**src/rtl/graph_mem_loader_if.sv**
```systemverilog
// Stream and memory-bus bundle shared by graph_mem_loader and its neighbours.
// Handshake rules, for all three channels:
//   - in_valid/in_ready and out_valid/out_ready: a word moves on a rising clock
//     edge where both are high. The sender holds the payload stable while valid
//     is high and ready is low.
//   - mem_write_enable/mem_write_ready and mem_read_enable/mem_read_ready: the
//     requester holds the enable, mem_addr and mem_write_data stable until the
//     ready is sampled high. The read data is taken in the cycle mem_read_ready is high.

`ifndef DEFAULT_MADDR_WIDTH
`define DEFAULT_MADDR_WIDTH 16
`endif
`ifndef DEFAULT_MDATA_WIDTH
`define DEFAULT_MDATA_WIDTH 16
`endif
`ifndef DEFAULT_VALUE_WIDTH
`define DEFAULT_VALUE_WIDTH 8
`endif

interface graph_mem_loader_if #(
  parameter int MADDR_WIDTH = `DEFAULT_MADDR_WIDTH,
  parameter int MDATA_WIDTH = `DEFAULT_MDATA_WIDTH,
  parameter int VALUE_WIDTH = `DEFAULT_VALUE_WIDTH
) ();
  logic                   in_valid;
  logic                   in_ready;
  logic [VALUE_WIDTH-1:0] in_data;
  logic                   out_valid;
  logic                   out_ready;
  logic [MDATA_WIDTH-1:0] out_data;
  logic                   mem_read_enable;
  logic                   mem_write_enable;
  logic                   mem_write_ready;
  logic                   mem_read_ready;
  logic [MADDR_WIDTH-1:0] mem_addr;
  logic [MDATA_WIDTH-1:0] mem_read_data;
  logic [MDATA_WIDTH-1:0] mem_write_data;

  // Loader side: consumes the edge stream, produces the dump stream, masters memory.
  modport master (
    input  in_valid, in_data, out_ready, mem_write_ready, mem_read_ready, mem_read_data,
    output in_ready, out_valid, out_data, mem_read_enable, mem_write_enable,
           mem_addr, mem_write_data
  );

  // Host/memory side.
  modport slave (
    output in_valid, in_data, out_ready, mem_write_ready, mem_read_ready, mem_read_data,
    input  in_ready, out_valid, out_data, mem_read_enable, mem_write_enable,
           mem_addr, mem_write_data
  );
endinterface

```
**src/rtl/graph_mem_loader.sv**
```systemverilog
// Memory sequencer: loads an N x N edge matrix from a stream into BlockRam
// (optionally verifying each word by read-back) or dumps the prev[] region
// that follows the matrix. A one-cycle GAP separates every memory access.

`ifndef DEFAULT_MADDR_WIDTH
`define DEFAULT_MADDR_WIDTH 16
`endif
`ifndef DEFAULT_MDATA_WIDTH
`define DEFAULT_MDATA_WIDTH 16
`endif
`ifndef DEFAULT_INDEX_WIDTH
`define DEFAULT_INDEX_WIDTH 8
`endif
`ifndef DEFAULT_VALUE_WIDTH
`define DEFAULT_VALUE_WIDTH 8
`endif

module graph_mem_loader #(
  parameter int MADDR_WIDTH = `DEFAULT_MADDR_WIDTH,
  parameter int MDATA_WIDTH = `DEFAULT_MDATA_WIDTH,
  parameter int INDEX_WIDTH = `DEFAULT_INDEX_WIDTH,
  parameter int VALUE_WIDTH = `DEFAULT_VALUE_WIDTH,
  parameter int ADDR_STRIDE = 4
) (
  input  logic                     clock,
  input  logic                     reset,
  input  logic                     start,
  input  logic [1:0]               mode,
  input  logic [INDEX_WIDTH-1:0]   number_of_nodes,
  input  logic [MADDR_WIDTH-1:0]   base_address,
  graph_mem_loader_if.master       bus,
  output logic                     busy,
  output logic                     done,
  output logic [2*INDEX_WIDTH-1:0] mismatch_count,
  output logic [2*INDEX_WIDTH-1:0] first_mismatch,
  output logic [2:0]               state_dbg
);
  localparam int CW = 2*INDEX_WIDTH;

  typedef enum logic [2:0] {
    S_IDLE, S_FETCH, S_WR, S_GAP, S_VRD, S_RD, S_OUT, S_DONE
  } state_t;

  state_t                 state, state_nx;
  logic [1:0]             mode_q;
  logic [INDEX_WIDTH-1:0] n_q;
  logic [MADDR_WIDTH-1:0] base_q;
  logic [CW-1:0]          k_q;
  logic [VALUE_WIDTH-1:0] data_q;
  logic [MDATA_WIDTH-1:0] out_data_q;
  logic                   after_wr_q;

  logic [CW-1:0]          nn, count, word_idx;
  logic                   is_dump, last_word, read_bad, goto_verify;
  logic [MADDR_WIDTH-1:0] word_addr;
  logic [1:0]             start_mode;

  // Word bookkeeping: dump words sit right after the N*N matrix.
  assign nn          = CW'(n_q) * CW'(n_q);
  assign is_dump     = (mode_q == 2'd2);
  assign count       = is_dump ? CW'(n_q) : nn;
  assign last_word   = (k_q == count - CW'(1));
  assign word_idx    = is_dump ? (nn + k_q) : k_q;
  assign word_addr   = base_q + MADDR_WIDTH'(word_idx) * MADDR_WIDTH'(ADDR_STRIDE);
  assign read_bad    = (bus.mem_read_data != MDATA_WIDTH'(data_q));
  assign goto_verify = after_wr_q && (mode_q == 2'd1);
  assign start_mode  = (mode == 2'd3) ? 2'd0 : mode;

  // State register.
  always_ff @(posedge clock or posedge reset) begin
    if (reset) state <= S_IDLE;
    else       state <= state_nx;
  end

  // Next-state logic.
  always_comb begin
    state_nx = state;
    case (state)
      S_IDLE: if (start) begin
        if (number_of_nodes == '0)  state_nx = S_DONE;
        else if (start_mode == 2'd2) state_nx = S_RD;
        else                         state_nx = S_FETCH;
      end
      S_FETCH: if (bus.in_valid)        state_nx = S_WR;
      S_WR:    if (bus.mem_write_ready) state_nx = S_GAP;
      S_GAP: begin
        if (goto_verify)    state_nx = S_VRD;
        else if (last_word) state_nx = S_DONE;
        else if (is_dump)   state_nx = S_RD;
        else                state_nx = S_FETCH;
      end
      S_VRD:   if (bus.mem_read_ready) state_nx = S_GAP;
      S_RD:    if (bus.mem_read_ready) state_nx = S_OUT;
      S_OUT:   if (bus.out_ready)      state_nx = S_GAP;
      S_DONE:  state_nx = S_IDLE;
      default: state_nx = S_IDLE;
    endcase
  end

  // Datapath: latch the request, the stream word, read data and verify results.
  always_ff @(posedge clock or posedge reset) begin
    if (reset) begin
      mode_q         <= '0;
      n_q            <= '0;
      base_q         <= '0;
      k_q            <= '0;
      data_q         <= '0;
      out_data_q     <= '0;
      after_wr_q     <= 1'b0;
      mismatch_count <= '0;
      first_mismatch <= '0;
    end else begin
      case (state)
        S_IDLE: if (start) begin
          mode_q         <= start_mode;
          n_q            <= number_of_nodes;
          base_q         <= base_address;
          k_q            <= '0;
          mismatch_count <= '0;
          first_mismatch <= '0;
        end
        S_FETCH: if (bus.in_valid) data_q <= bus.in_data;
        S_WR:    if (bus.mem_write_ready) after_wr_q <= 1'b1;
        S_GAP: begin
          after_wr_q <= 1'b0;
          if (!goto_verify && !last_word) k_q <= k_q + CW'(1);
        end
        S_VRD: if (bus.mem_read_ready && read_bad) begin
          if (mismatch_count != {CW{1'b1}}) mismatch_count <= mismatch_count + CW'(1);
          if (mismatch_count == '0)         first_mismatch <= k_q;
        end
        S_RD: if (bus.mem_read_ready) out_data_q <= bus.mem_read_data;
        default: ;
      endcase
    end
  end

  // Outputs decoded from the current state; bus reads 0 when not accessing memory.
  always_comb begin
    bus.in_ready         = 1'b0;
    bus.out_valid        = 1'b0;
    bus.out_data         = out_data_q;
    bus.mem_write_enable = 1'b0;
    bus.mem_read_enable  = 1'b0;
    bus.mem_addr         = '0;
    bus.mem_write_data   = '0;
    busy                 = (state != S_IDLE) && (state != S_DONE);
    done                 = (state == S_DONE);
    state_dbg            = state;
    case (state)
      S_FETCH: bus.in_ready = 1'b1;
      S_WR: begin
        bus.mem_write_enable = 1'b1;
        bus.mem_addr         = word_addr;
        bus.mem_write_data   = MDATA_WIDTH'(data_q);
      end
      S_VRD, S_RD: begin
        bus.mem_read_enable = 1'b1;
        bus.mem_addr        = word_addr;
      end
      S_OUT:   bus.out_valid = 1'b1;
      default: ;
    endcase
  end
endmodule

```
**src/flat_wrapper.sv**
```systemverilog
// flat-port wrapper written by rule: the top's interface ports become plain ports
module graph_mem_loader_flat 
#(
  parameter int MADDR_WIDTH = `DEFAULT_MADDR_WIDTH,
  parameter int MDATA_WIDTH = `DEFAULT_MDATA_WIDTH,
  parameter int INDEX_WIDTH = `DEFAULT_INDEX_WIDTH,
  parameter int VALUE_WIDTH = `DEFAULT_VALUE_WIDTH,
  parameter int ADDR_STRIDE = 4
)
  (clock, reset, start, mode, number_of_nodes, base_address, busy, done, mismatch_count, first_mismatch, state_dbg, bus_in_valid, bus_in_data, bus_out_ready, bus_mem_write_ready, bus_mem_read_ready, bus_mem_read_data, bus_in_ready, bus_out_valid, bus_out_data, bus_mem_read_enable, bus_mem_write_enable, bus_mem_addr, bus_mem_write_data);
  graph_mem_loader_if #(.MADDR_WIDTH(MADDR_WIDTH), .MDATA_WIDTH(MDATA_WIDTH), .VALUE_WIDTH(VALUE_WIDTH)) bus_i ();
  input  logic clock;
  input  logic reset;
  input  logic start;
  input  logic [1:0] mode;
  input  logic [INDEX_WIDTH-1:0] number_of_nodes;
  input  logic [MADDR_WIDTH-1:0] base_address;
  output logic busy;
  output logic done;
  output logic [2*INDEX_WIDTH-1:0] mismatch_count;
  output logic [2*INDEX_WIDTH-1:0] first_mismatch;
  output logic [2:0] state_dbg;
  input wire logic [$bits(bus_i.in_valid)-1:0] bus_in_valid;
  input wire logic [$bits(bus_i.in_data)-1:0] bus_in_data;
  input wire logic [$bits(bus_i.out_ready)-1:0] bus_out_ready;
  input wire logic [$bits(bus_i.mem_write_ready)-1:0] bus_mem_write_ready;
  input wire logic [$bits(bus_i.mem_read_ready)-1:0] bus_mem_read_ready;
  input wire logic [$bits(bus_i.mem_read_data)-1:0] bus_mem_read_data;
  output wire logic [$bits(bus_i.in_ready)-1:0] bus_in_ready;
  output wire logic [$bits(bus_i.out_valid)-1:0] bus_out_valid;
  output wire logic [$bits(bus_i.out_data)-1:0] bus_out_data;
  output wire logic [$bits(bus_i.mem_read_enable)-1:0] bus_mem_read_enable;
  output wire logic [$bits(bus_i.mem_write_enable)-1:0] bus_mem_write_enable;
  output wire logic [$bits(bus_i.mem_addr)-1:0] bus_mem_addr;
  output wire logic [$bits(bus_i.mem_write_data)-1:0] bus_mem_write_data;
  assign bus_i.in_valid = bus_in_valid;
  assign bus_i.in_data = bus_in_data;
  assign bus_i.out_ready = bus_out_ready;
  assign bus_i.mem_write_ready = bus_mem_write_ready;
  assign bus_i.mem_read_ready = bus_mem_read_ready;
  assign bus_i.mem_read_data = bus_mem_read_data;
  assign bus_in_ready = bus_i.in_ready;
  assign bus_out_valid = bus_i.out_valid;
  assign bus_out_data = bus_i.out_data;
  assign bus_mem_read_enable = bus_i.mem_read_enable;
  assign bus_mem_write_enable = bus_i.mem_write_enable;
  assign bus_mem_addr = bus_i.mem_addr;
  assign bus_mem_write_data = bus_i.mem_write_data;
  graph_mem_loader #(.MADDR_WIDTH(MADDR_WIDTH), .MDATA_WIDTH(MDATA_WIDTH), .INDEX_WIDTH(INDEX_WIDTH), .VALUE_WIDTH(VALUE_WIDTH), .ADDR_STRIDE(ADDR_STRIDE)) u_core (.clock(clock), .reset(reset), .start(start), .mode(mode), .number_of_nodes(number_of_nodes), .base_address(base_address), .bus(bus_i), .busy(busy), .done(done), .mismatch_count(mismatch_count), .first_mismatch(first_mismatch), .state_dbg(state_dbg));
endmodule
```
**config.mk**
```make
export PLATFORM = asap7
export DESIGN_NAME = graph_mem_loader_flat
export DESIGN_NICKNAME = d
export VERILOG_FILES = /design/src/rtl/graph_mem_loader_if.sv /design/src/rtl/graph_mem_loader.sv /design/src/flat_wrapper.sv
export SDC_FILE = /design/constraint.sdc
export NUM_CORES = 1
export LEC_CHECK = 0
export BUFFER_PORTS_ARGS = -buffer_cell BUFx2_ASAP7_75t_R
export CAP_MARGIN = 20
export CORE_ASPECT_RATIO = 1.1
export CORE_MARGIN = 1.5
export CORE_UTILIZATION = 50
export CORNER = TC
export CTS_CLUSTER_DIAMETER = 20
export DETAILED_ROUTE_END_ITERATION = 12
export PLACE_DENSITY = 0.71
export SLEW_MARGIN = 5
export SYNTH_ARGS = -nofsm -noshare
export SYNTH_HDL_FRONTEND = slang
export SYNTH_SLANG_ARGS = --single-unit
export TNS_END_PERCENT = 50
```
**constraint.sdc**
```tcl
# times in ps, capacitances in fF
create_clock -name clock -period 1690 [get_ports clock]
set_input_delay 253.5 -clock clock [delete_from_list [all_inputs] [get_ports clock]]
set_output_delay 253.5 -clock clock [all_outputs]
set_load 2 [all_outputs]
```
# --- Word level (Yosys, flattened, before mapping) ---
# Index checks and enable logic that the tools add are counted.
op_classes:
  n_addsub: 5
  n_mul: 1
  div: 0
  order_cmp: 0
  n_eq_ne: 25
  n_shift: 0
  mux: 32
  n_bitwise: 0
  reduce_logical: 23
op_table:
  columns: ["operator", "count"]
  rows:
  - ["16-bit two-way mux", 8]
  - ["16-bit one-hot mux with 2 select lines", 3]
  - ["3-bit two-way mux", 11]
  - ["16-bit by 1-bit adder with 16-bit output, second input constant", 2]
  - ["3-bit one-hot mux with 8 select lines", 1]
  - ["16-bit adder", 1]
  - ["16-bit equality test", 1]
  - ["16-bit logical NOT", 1]
  - ["8-bit by 8-bit multiplier with 16-bit output", 1]
  - ["16-bit != test, second input constant", 1]
  - ["16-bit by 8-bit != test with 1-bit output", 1]
  - ["16-bit by 1-bit subtractor with 16-bit output, second input constant", 1]
  - ["14-bit adder", 1]
  - ["14-bit two-way mux", 1]
  - ["3-bit equality test, second input constant", 4]
  - ["2-bit != test, second input constant", 6]
  - ["8-bit logical NOT", 1]
  - ["8-bit two-way mux", 1]
  - ["2-bit by 1-bit != test with 1-bit output, second input constant", 4]
  - ["2-bit AND reduction", 4]
  - ["4-bit AND reduction", 2]
  - ["2-bit equality test, second input constant", 3]
  - ["3-bit by 2-bit equality test with 1-bit output, second input constant", 2]
  - ["6-bit AND reduction", 1]
  - ["other kinds (14)", 24]
totals:
  register_bits: 102
  latchBits: 0
  ram_bits: 0
  romBits: 0
  output_inout_bits: 89
  wordCells: 96
  memories: 0

# --- Depth between registers and ports, before layout ---
# Gate-level depths: netlist (run 1).
depth:
  depth_word: 8
  mapped_depth: 29
  mapped_depth_nobuf: 27

# --- Worst setup path before layout (run 1) ---
# Ideal clock, no wire load.
synth_timing:
  kind: "reg-to-output"
  start: "reg u_core.n_q[0]"
  end: "out bus_mem_addr[15]"
  t_arrival_ps: 971.9
  slack_ps: 464.6
  stages_incl_launch_ff: 30
  path_buffers: 2
  cell_sequence: "DFFASRHQNx1 BUFx2 BUFx2 NOR2x1 XNOR2x2 XNOR2x2 FAx1 INVx1 FAx1 INVx1 FAx1 INVx1 FAx1 FAx1 INVx1 FAx1 INVx1 FAx1 AND3x1 AO21x1 FAx1 INVx1 FAx1 INVx1 FAx1 FAx1 XNOR2x2 XNOR2x2 XNOR2x2 AND2x2"
synth_between:
  elab_chain_len: 5
synth_rtl:
  columns: ["item", "line", "text"]
  rows:
  - ["start, declared", "graph_mem_loader.sv:46", "logic [INDEX_WIDTH-1:0] n_q;"]
  - ["start signal, assigned", "graph_mem_loader.sv:116", "n_q <= number_of_nodes;"]
  - ["8-bit by 8-bit multiplier with 16-bit output", "graph_mem_loader.sv:59", "assign nn = CW'(n_q) * CW'(n_q);"]
  - ["14-bit adder", "graph_mem_loader.sv:63", "assign word_idx = is_dump ? (nn + k_q) : k_q;"]
  - ["14-bit two-way mux", "graph_mem_loader.sv:63", null]
  - ["16-bit adder", "graph_mem_loader.sv:64", "assign word_addr = base_q + MADDR_WIDTH'(word_idx) * MADDR_WIDTH'(ADDR_STRIDE);"]
  - ["16-bit two-way mux", "graph_mem_loader.sv:150", "case (state)"]
  - ["end, declared", "flat_wrapper.sv:34", "output wire logic [$bits(bus_i.mem_addr)-1:0] bus_mem_addr;"]
# No other way between the ends.

# --- Worst setup path after layout (run 1) ---
layout_timing:
  start: "reg u_core.n_q[1]"
  end: "out bus_mem_addr[15]"
# Same word-level chain as after synthesis.

==> results of run 1 <==
[registers in the layout, summed over array words and instances (netlist names), 2 cells and up]
register	flops
u_core.state_dbg	3
u_core.mismatch_count	16
u_core.n_q	8
u_core.base_q	16
u_core.first_mismatch	16
u_core.mode_q	2
u_core.bus.out_data	16
u_core.k_q	16
u_core.data_q	8
[routing by layer]
metal	up-vias	GRT usage (%)	wire [um]	part of all wire, %
M7	-	0	0	0
M5	4	2.723	127	4.8
M3	568	17.65	1275	48
M6	0	0	0	0
M1	3486	-	-	-
M4	106	2.853	284	11
M2	5056	20.76	954	36
[metrics by stage]
step | utilization, % | cell area [um^2] | hold WS (ps) | setup slack [ps]
after global routing | 56.93 | 141.3 | 56.21 | 205.0
after floorplan | - | 130.2 | 54.76 | 464.6
after global placement | 55.96 | 138.9 | 56.46 | 359.6
final | 56.93 | 141.3 | 54.35 | 275.7
after detailed placement | 55.96 | 138.9 | 56.45 | 354.0
after CTS | 56.93 | 141.3 | 54.68 | 269.5
[final cells by class]
type,instances,share of cell area (%)
Multi-Input combinational cell,678,53.43
Sequential cell,102,27.37
Timing Repair Buffer,140,7.256
Inverter,138,4.314
Tie cell,110,3.406
Tap cell,122,2.518
Clock inverter,6,0.9082
Clock buffer,10,0.7947
[final timing paths]
kind                            cells past startpoint  slack (ps)                   endpoint                 startpoint
max in group asynchronous                           3        1343              u_core.n_q[0]                      reset
worst max-delay path                               28         276           bus_mem_addr[15]              u_core.n_q[1]
min in group asynchronous                           2         198   u_core.mismatch_count[0]                      reset
worst max register to register                     24         530             u_core.k_q[15]              u_core.n_q[2]
worst min register to register                      1          54  u_core.first_mismatch[14]  u_core.first_mismatch[14]
worst min-delay path                                1          54  u_core.first_mismatch[14]  u_core.first_mismatch[14]
[cell usage in the layout (no fill, tap or decap), drive strengths merged, types with 13 or more instances in the layout]
master	count
XOR2	13
OAI21	36
OR2	33
AND3	36
OR3	70
OR4	18
TIEHI	102
FA	33
INV	141
BUF	150
XNOR2	53
DFFASRHQN	102
AO21	62
NAND2	60
NOR2	51
OA21	79
AND2	35
MAJ	15
[logic make-up (layout without fill, tap and decap cells)]
group / Yosys count / in the layout / share of synthesized area, %
AOI/OAI and AO/OA: 232 / 232 / 20.65
xor gates and xnor gates: 66 / 66 / 8.459
adders and majority gates: 48 / 48 / 6.937
buffers and inverters: 204 / 294 / 8.959
DFF: 102 / 102 / 30.82
other: 2 / 110 / 0.06972
and+or+nand+nor: 332 / 332 / 24.11
==> out/qor.yml, run 1 <==
run_status:
  outcome: "finished clean"
die:
  floorplan.rows: 61
  core-area_um2: 248.1
  io_pins: 146
  start_util_pct: 50.57
  die_w_um: 18.10
  chipHeight_um: 19.61
  dieArea_um2: 355.1
global_route:
  grt-ovfl-total: 0
  grt_pass1_vias: 8518
  grt_max_degree: 70
  gr-usage-all-layers_pct: 8.968
  grt_pass1_wl_um: 4243
layout:
  drive_above_1_share_pct: 34.71
  regArea_um2: 38.67
  fillers: 1386
  multiInputGateArea_um2: 75.48
  antenna_cells: 0
  nets: 1269
  instances_no_fill: 1306
  syn_to_final_growth_pct: 12.58
setup_path:
  cp_num_buf_inv: 8
  endpoint_kind: "output pin"
  max_stage_delay_ps: 136
  worstSetupPathType: "flip-flop to output pin"
  cp_slowest_cell: "DFFASRHQNx1"
  cp_max_fo: 23
  arrival_ps: 1161
  start_kind: "flip-flop"
  cp_common_cell: "FAx1"
  path_delay_family: "adder cells"
  required_ps: 1437
clock_network:
  ctsResizeCount: 0
  clkTransAtPathRegs_ps: 35
  cts_buffer_depth: 2
  cts.root.buffer_cell: "BUFx4"
  cts_tree: "done"
  htree_levels: 3
  hold_buffers: 0
  cts_sinks: 102
  postCtsSetupRepairBufs: 0
  cts_buffers: 9
  clk_latency_ps: 70
synthesis:
  yosysMostFrequentCell: "INVx1"
  yosysWarningCount: 1
  synthCells: 986
  syn-cell-area_um2: 125.5
  ys_types: 45
  synth_seq_cells: 102
  ys_top_cells_by_count: "136 x INVx1, 102 x DFFASRHQNx1, 79 x OA21x2"
  syn_avg_cell_area_um2: 0.1273
  synth.area.top_cells: "DFFASRHQNx1 31%, XNOR2x2 6.5%, OA21x2 6.4%"
  synth_seq_area_share_pct: 30.82
  synth_area_leader_cell: "DFFASRHQNx1"
  synth_flop_cell: "DFFASRHQNx1"
  synth_top_area_share_pct: 30.82
  async_flop_share_pct: 100.0
sta:
  finClkSkew_ps: 7.918
  tns_ps: 0
  min_period_ps: 1414
  setup_viol: 0
  max_slew.worst_pin.slew_ps: 231.0
  maxSlewViolCount: 0
  rsz0062_at_grt: "no"
  hold_viol_final: 0
  period_share_pct: 83.69
  relSlewSlack_pct: 27.82
  maxClockFrequency_mhz: 707.1
placed_design:
  dp.cells: 1290
  io_buffers: 137
  dp.final_hpwl_um: 2072
  place_congestion: 0.5780
routing:
  drc: 0
  drt_pre_antenna_iters: 3
  wire_per_inst_um: 2.022
  ant_nets: 0
  drt_iter0_drc: 217
  drt-total-wl_um: 2641
  vias_per_cell: 7.060
  via_count: 9220
run:
  maxCapViolations: 0
worst_hold_path:
  min_path_type: "flip-flop to flip-flop"
Power of run 1 is left out: the tool's default activity adds up to more than one toggle a clock period on the data nets, which glitch-free logic cannot reach.
==> inputs of run 2 (changes only) <==
--- a/config.mk
+++ b/config.mk
@@ -5,6 +5,7 @@
 export SDC_FILE = /design/constraint.sdc
 export NUM_CORES = 1
 export LEC_CHECK = 0
+export ABC_AREA = 1
 export BUFFER_PORTS_ARGS = -buffer_cell BUFx2_ASAP7_75t_R
 export CAP_MARGIN = 20
 export CORE_ASPECT_RATIO = 1.1
@@ -13,7 +14,7 @@
 export CORNER = TC
 export CTS_CLUSTER_DIAMETER = 20
 export DETAILED_ROUTE_END_ITERATION = 12
-export PLACE_DENSITY = 0.71
+export PLACE_DENSITY = 0.73
 export SLEW_MARGIN = 5
 export SYNTH_ARGS = -nofsm -noshare
 export SYNTH_HDL_FRONTEND = slang
==> constraint.sdc (replaced) <==
# times in ps, capacitances in fF
create_clock -name clock -period 1223 [get_ports clock]
set_input_delay 183.45 -clock clock [delete_from_list [all_inputs] [get_ports clock]]
set_output_delay 183.45 -clock clock [all_outputs]
set_load 2 [all_outputs]
==> out/qor.yml, run 2 <==
run_status:
  outcome: "finished clean"
synthesis:
  syn_avg_cell_area_um2: 0.1252
  synth_flop_cell: "DFFASRHQNx1"
  yosysMostFrequentCell: "INVx1"
  synth_seq_area_share_pct: 28.28
  yosysWarningCount: 1
  synth_area_leader_cell: "DFFASRHQNx1"
  async_flop_share_pct: 100.0
  syn-cell-area_um2: 136.7
  synth_top_area_share_pct: 28.28
  synthCells: 1092
  synth.area.top_cells: "DFFASRHQNx1 28%, NOR2x1 7.9%, AO21x1 6.3%"
  synth_seq_cells: 102
  ys_top_cells_by_count: "166 x INVx1, 123 x NOR2x1, 102 x DFFASRHQNx1"
  ys_types: 43
die:
  io_pins: 146
  chipHeight_um: 20.34
  core-area_um2: 267.3
  floorplan.rows: 63
  die_w_um: 18.77
  start_util_pct: 51.15
  dieArea_um2: 381.8
setup_path:
  cp_common_cell: "INVx1"
  reg2regPathDepth: 29
  worstReg2RegEnd: "u_core.k_q[1]"
  worstSetupPathType: "flip-flop to output pin"
  max_stage_delay_ps: 78
  start_kind: "flip-flop"
  cp.depth: 32
  cp_num_buf_inv: 11
  cp_slowest_cell: "DFFASRHQNx1"
  crit_end: "bus_mem_addr[15]"
  r2r_setup_slack_ps: 244
  cp_max_fo: 8
  required_ps: 1040
  crit_start: "u_core.n_q[4]"
  arrival_ps: 995
  r2r_start: "u_core.n_q[4]"
  path_delay_family: "buffers and inverters"
  endpoint_kind: "output pin"
layout:
  final_cell_mix: "163 x INVx1, 138 x BUFx2, 123 x NOR2x1, 102 x DFFASRHQNx1, 102 x TIEHIx1"
  fillers: 1531
  regArea_um2: 38.67
  mostFrequentLayoutCell: "INVx1"
  nets: 1405
  drive_above_1_share_pct: 26.44
  fin_area_um2: 153.9
  syn_to_final_growth_pct: 12.58
  instances_no_fill: 1446
  multiInputGateArea_um2: 85.34
  antenna_cells: 0
sta:
  hold_viol_final: 0
  period_share_pct: 96.34
  maxClockFrequency_mhz: 848.7
  relSlewSlack_pct: 25.35
  setup_viol: 0
  maxSlewViolCount: 0
  max_slew.worst_pin.slew_ps: 238.9
  min_period_ps: 1178
  finClkSkew_ps: 5.259
clock_network:
  cts_tree: "done"
  cts_buffer_depth: 2
  clkTransAtPathRegs_ps: 31
  hold_buffers: 0
  clk_latency_ps: 69
  htree_levels: 3
  cts_buffers: 9
  cts.root.buffer_cell: "BUFx4"
  cts_sinks: 102
placed_design:
  io_buffers: 137
  dpl_cell_area_um2: 151.3
  place_congestion: 0.6052
  dp.cells: 1421
  dp.final_hpwl_um: 2371
routing:
  ant_nets: 0
  drt-total-wl_um: 2924
  via_count: 9879
  drc: 0
  drt_iter0_drc: 156
  vias_per_cell: 6.832
  wire_per_inst_um: 2.022
  drt_pre_antenna_iters: 4
worst_hold_path:
  min_path_type: "flip-flop to flip-flop"
  holdPathStages: 1
global_route:
  gr-usage-all-layers_pct: 9.380
  grt_max_degree: 69
  grt_pass1_vias: 9422
  grt-ovfl-total: 0
  grt_pass1_wl_um: 4683
pwr:
  p_leak_uw: 0.1171
  p_per_area_mw_per_mm2: 5863
  ir_drop_uv: 3288
run:
  maxCapViolations: 0
[run 2: cell count changes after synthesis, sizes merged, moves of 36 or more]
cell / delta
OA21: -49
OR3: -64
AOI21: +37
INV: +37
AND3: +44
AO21: +37
NAND2: +36
NOR2: +78
XNOR2: -39
[run 2: where the power goes]
group          switching [uW]  internal, uW  leakage [uW]
sequential               25.5           116        0.0160
clock                    33.9          22.0       0.00210
combinational             418           287        0.0990
[run 2: cells by family after synthesis]
group / after synthesis / synth area share, %
compound gates: 262 / 20.23
flops: 102 / 28.28
simple gates: 407 / 30.40
other cells: 2 / 0.06398
xor+xnor: 58 / 6.856
buf+inv: 228 / 9.245
fa+ha+maj: 33 / 4.926
[run 2: final cells by class]
class                           instances  area share, %
Multi-Input combinational cell        760          55.44
Sequential cell                       102          25.12
Timing Repair Buffer                  157          7.719
Inverter                              175          5.096
Tie cell                              110          3.126
Tap cell                              126          2.387
Clock buffer                           12         0.8903
Clock inverter                          4         0.2273
[run 2: metal layers]
metal / part of all wire, % / routed length, um / GRT usage [%]
M2: 34 / 1004 / 19.89
M3: 51 / 1483 / 19.78
M4: 11 / 317 / 3.530
M5: 4.1 / 119 / 2.477
M6: 0 / 0 / 0
M7: 0 / 0 / 0
[run 2: worst min path at each step]
stage,startpoint,end,slack [ps]
2_1_floorplan,u_core.mismatch_count[11],u_core.mismatch_count[11],59
3_3_place_gp,u_core.mismatch_count[11],u_core.mismatch_count[11],61
3_5_place_dp,u_core.mismatch_count[6],u_core.mismatch_count[6],62
4_1_cts,u_core.mismatch_count[6],u_core.mismatch_count[6],61
5_1_grt,u_core.mismatch_count[6],u_core.mismatch_count[6],63
6_report,u_core.mismatch_count[6],u_core.mismatch_count[6],60
[run 2: stage by stage]
step           util [%]  setup TNS (ps)  hold WS, ps  power, uW  setup slack, ps
3_3_place_gp      56.59               0        61.38      816.9            23.76
5_1_grt           57.59          -2.377        62.55      942.9           -2.377
4_1_cts           57.33               0        60.58      888.8            27.29
6_report          57.59               0        60.28      902.5            44.74
2_1_floorplan         -               0        58.56      747.2            90.07
3_5_place_dp      56.59               0        61.65      821.3            6.799
[run 2: worst register-to-register path, delay by kind of cell, from the launching register on]
family / cells / stage delay [ps]
adder cells (fa/ha/maj): 4 / 233
AND/OR/NAND/NOR: 10 / 228
XOR/XNOR: 3 / 110
buffers and inverters: 9 / 277
flip-flops: 1 / 77
AO/OA/AOI/OAI: 3 / 49
[run 2: timing repair]
action / in CTS / in global routing
endpoints found under the setup margin: 2 / 1
pin swaps: 3 / 3
setup buffers: 3 / 5
gates resized for setup: 0 / 2
No activity file was read; power rests on OpenSTA's default activity.
==> inputs of run 3 (changes only) <==
--- a/config.mk
+++ b/config.mk
@@ -15,6 +15,7 @@
 export CTS_CLUSTER_DIAMETER = 20
 export DETAILED_ROUTE_END_ITERATION = 12
 export PLACE_DENSITY = 0.73
+export REMOVE_ABC_BUFFERS = 1
 export SLEW_MARGIN = 5
 export SYNTH_ARGS = -nofsm -noshare
 export SYNTH_HDL_FRONTEND = slang
==> out/qor.yml, run 3 (synthesis gave the netlist of run 2 again) <==
clock_network:
  clkTransAtPathRegs_ps: 36
  cts_buffers: 9
  htree_levels: 3
  cts_tree: "done"
  cts_sinks: 102
  clk_latency_ps: 71
  cts_buffer_depth: 2
  cts.root.buffer_cell: "BUFx4"
placed_design:
  dpl_cell_area_um2: 151.4
  dp.final_hpwl_um: 2331
  io_buffers: 137
  place_ws_ps: 23.36
  place_congestion: 0.5565
layout:
  nets: 1411
  final_cell_mix: "164 x INVx1, 137 x BUFx2, 123 x NOR2x1, 102 x DFFASRHQNx1, 102 x TIEHIx1"
  mostFrequentLayoutCell: "INVx1"
  utilization_pct: 58.03
  syn_to_final_growth_pct: 13.45
  fin_area_um2: 155.1
  antenna_cells: 0
  drive_above_1_share_pct: 26.70
global_route:
  grt-ovfl-total: 0
  grt_pass1_wl_um: 4473
  gr-usage-all-layers_pct: 8.971
  grt_pass1_vias: 9171
  grt_max_degree: 55
die:
  die_w_um: 18.77
  io_pins: 146
  dieArea_um2: 381.8
  floorplan.rows: 63
  chipHeight_um: 20.34
  start_util_pct: 51.15
  core-area_um2: 267.3
routing:
  via_count: 9806
  m4WireLength_um: 236
  drt_pre_antenna_iters: 4
  drc: 0
  vias_per_cell: 6.753
  wire_per_inst_um: 1.960
  drt_iter0_drc: 163
  ant_nets: 0
  wl_m2_um: 1012
  drt-total-wl_um: 2846
  wl_m3_um: 1461
pwr:
  ir_drop_uv: 2643
  p_leak_uw: 0.1180
  power_uw: 909.1
  p_per_area_mw_per_mm2: 5861
setup_path:
  worstSetupPathType: "flip-flop to output pin"
  endpoint_kind: "output pin"
  start_kind: "flip-flop"
  cp_common_cell: "INVx1"
  cp_max_fo: 12
  arrival_ps: 1002
  required_ps: 1040
  cp_slowest_cell: "DFFASRHQNx1"
  max_stage_delay_ps: 67
sta:
  period_share_pct: 96.93
  maxSlewViolCount: 0
  min_period_ps: 1186
  finClkSkew_ps: 6.679
  relSlewSlack_pct: 25.56
  setup_slack_ps: 37.49
  setup_viol: 0
  max_slew.worst_pin.slew_ps: 238.2
  hold_viol_final: 0
  maxClockFrequency_mhz: 843.5
worst_hold_path:
  min_path_type: "flip-flop to flip-flop"
run_status:
  outcome: "finished clean"
run:
  maxCapViolations: 0
==> run 3: cell count changes in the layout (fill, tap and decap cells not counted), sizes merged <==
cell     change
INV          -1
CKINVDC      +3
BUF          +4
==> run 3: report_power, final <==
group	internal, uW	total, uW	switching [uW]
clock	20.7	60.4	39.6
sequential	115	140	24.9
combinational	293	708	415
==> run 3: path summary, 6_finish.rpt <==
kind | to | startpoint | slack, ps | depth (start not counted)
min | u_core.mismatch_count[6] | u_core.mismatch_count[6] | 60 | 1
max in group asynchronous | u_core.base_q[9] | reset | 927 | 3
max | bus_mem_addr[15] | u_core.n_q[2] | 37 | 33
max reg2reg | u_core.k_q[2] | u_core.n_q[2] | 225 | 30
min in group asynchronous | u_core.bus.out_data[9] | reset | 140 | 2
min reg2reg | u_core.mismatch_count[6] | u_core.mismatch_count[6] | 60 | 1
==> run 3: final cells by class <==
cell class / instances / area [um^2]
Fill cell: 1506 / 112.2
Inverter: 175 / 7.829
Clock buffer: 10 / 1.123
Timing Repair Buffer: 163 / 12.32
Multi-Input combinational cell: 760 / 85.34
Sequential cell: 102 / 38.67
Tap cell: 126 / 3.674
Clock inverter: 6 / 1.356
Tie cell: 110 / 4.811
==> run 3: worst max-delay path: cells and delay by family, from the launching register on <==
| kind | cells | cell delay, ps |
|---|---|---|
| xor+xnor | 4 | 140 |
| fa+ha+maj | 6 | 237 |
| flops | 1 | 67 |
| simple gates | 7 | 135 |
| buf+inv | 11 | 230 |
| compound gates | 5 | 117 |
==> run 3: layer usage <==
layer | up-vias | share of wire, % | global-route usage (%)
M7 | - | 0 | 0
M2 | 5436 | 36 | 20.00
M4 | 93 | 8.3 | 1.328
M5 | 0 | 4.7 | 2.645
M3 | 525 | 51 | 19.45
M6 | 0 | 0 | 0
M1 | 3752 | - | -
==> run 3: through the flow <==
step	setup TNS, ps	hold WS, ps	cells
after global placement	0	61.36	1423
after floorplan	0	58.56	1147
final	0	60.45	1452
after CTS	0	60.54	1442
after global routing	-7.329	62.81	1452
after detailed placement	0	61.91	1423
==> run 3: what timing repair did <==
action                                  4_1_cts  5_1_grt
pin swaps                                     2        4
hold buffers                                  0        0
setup buffers                                 3        9
endpoints found under the setup margin        1        1
gates resized for setup                       0        0
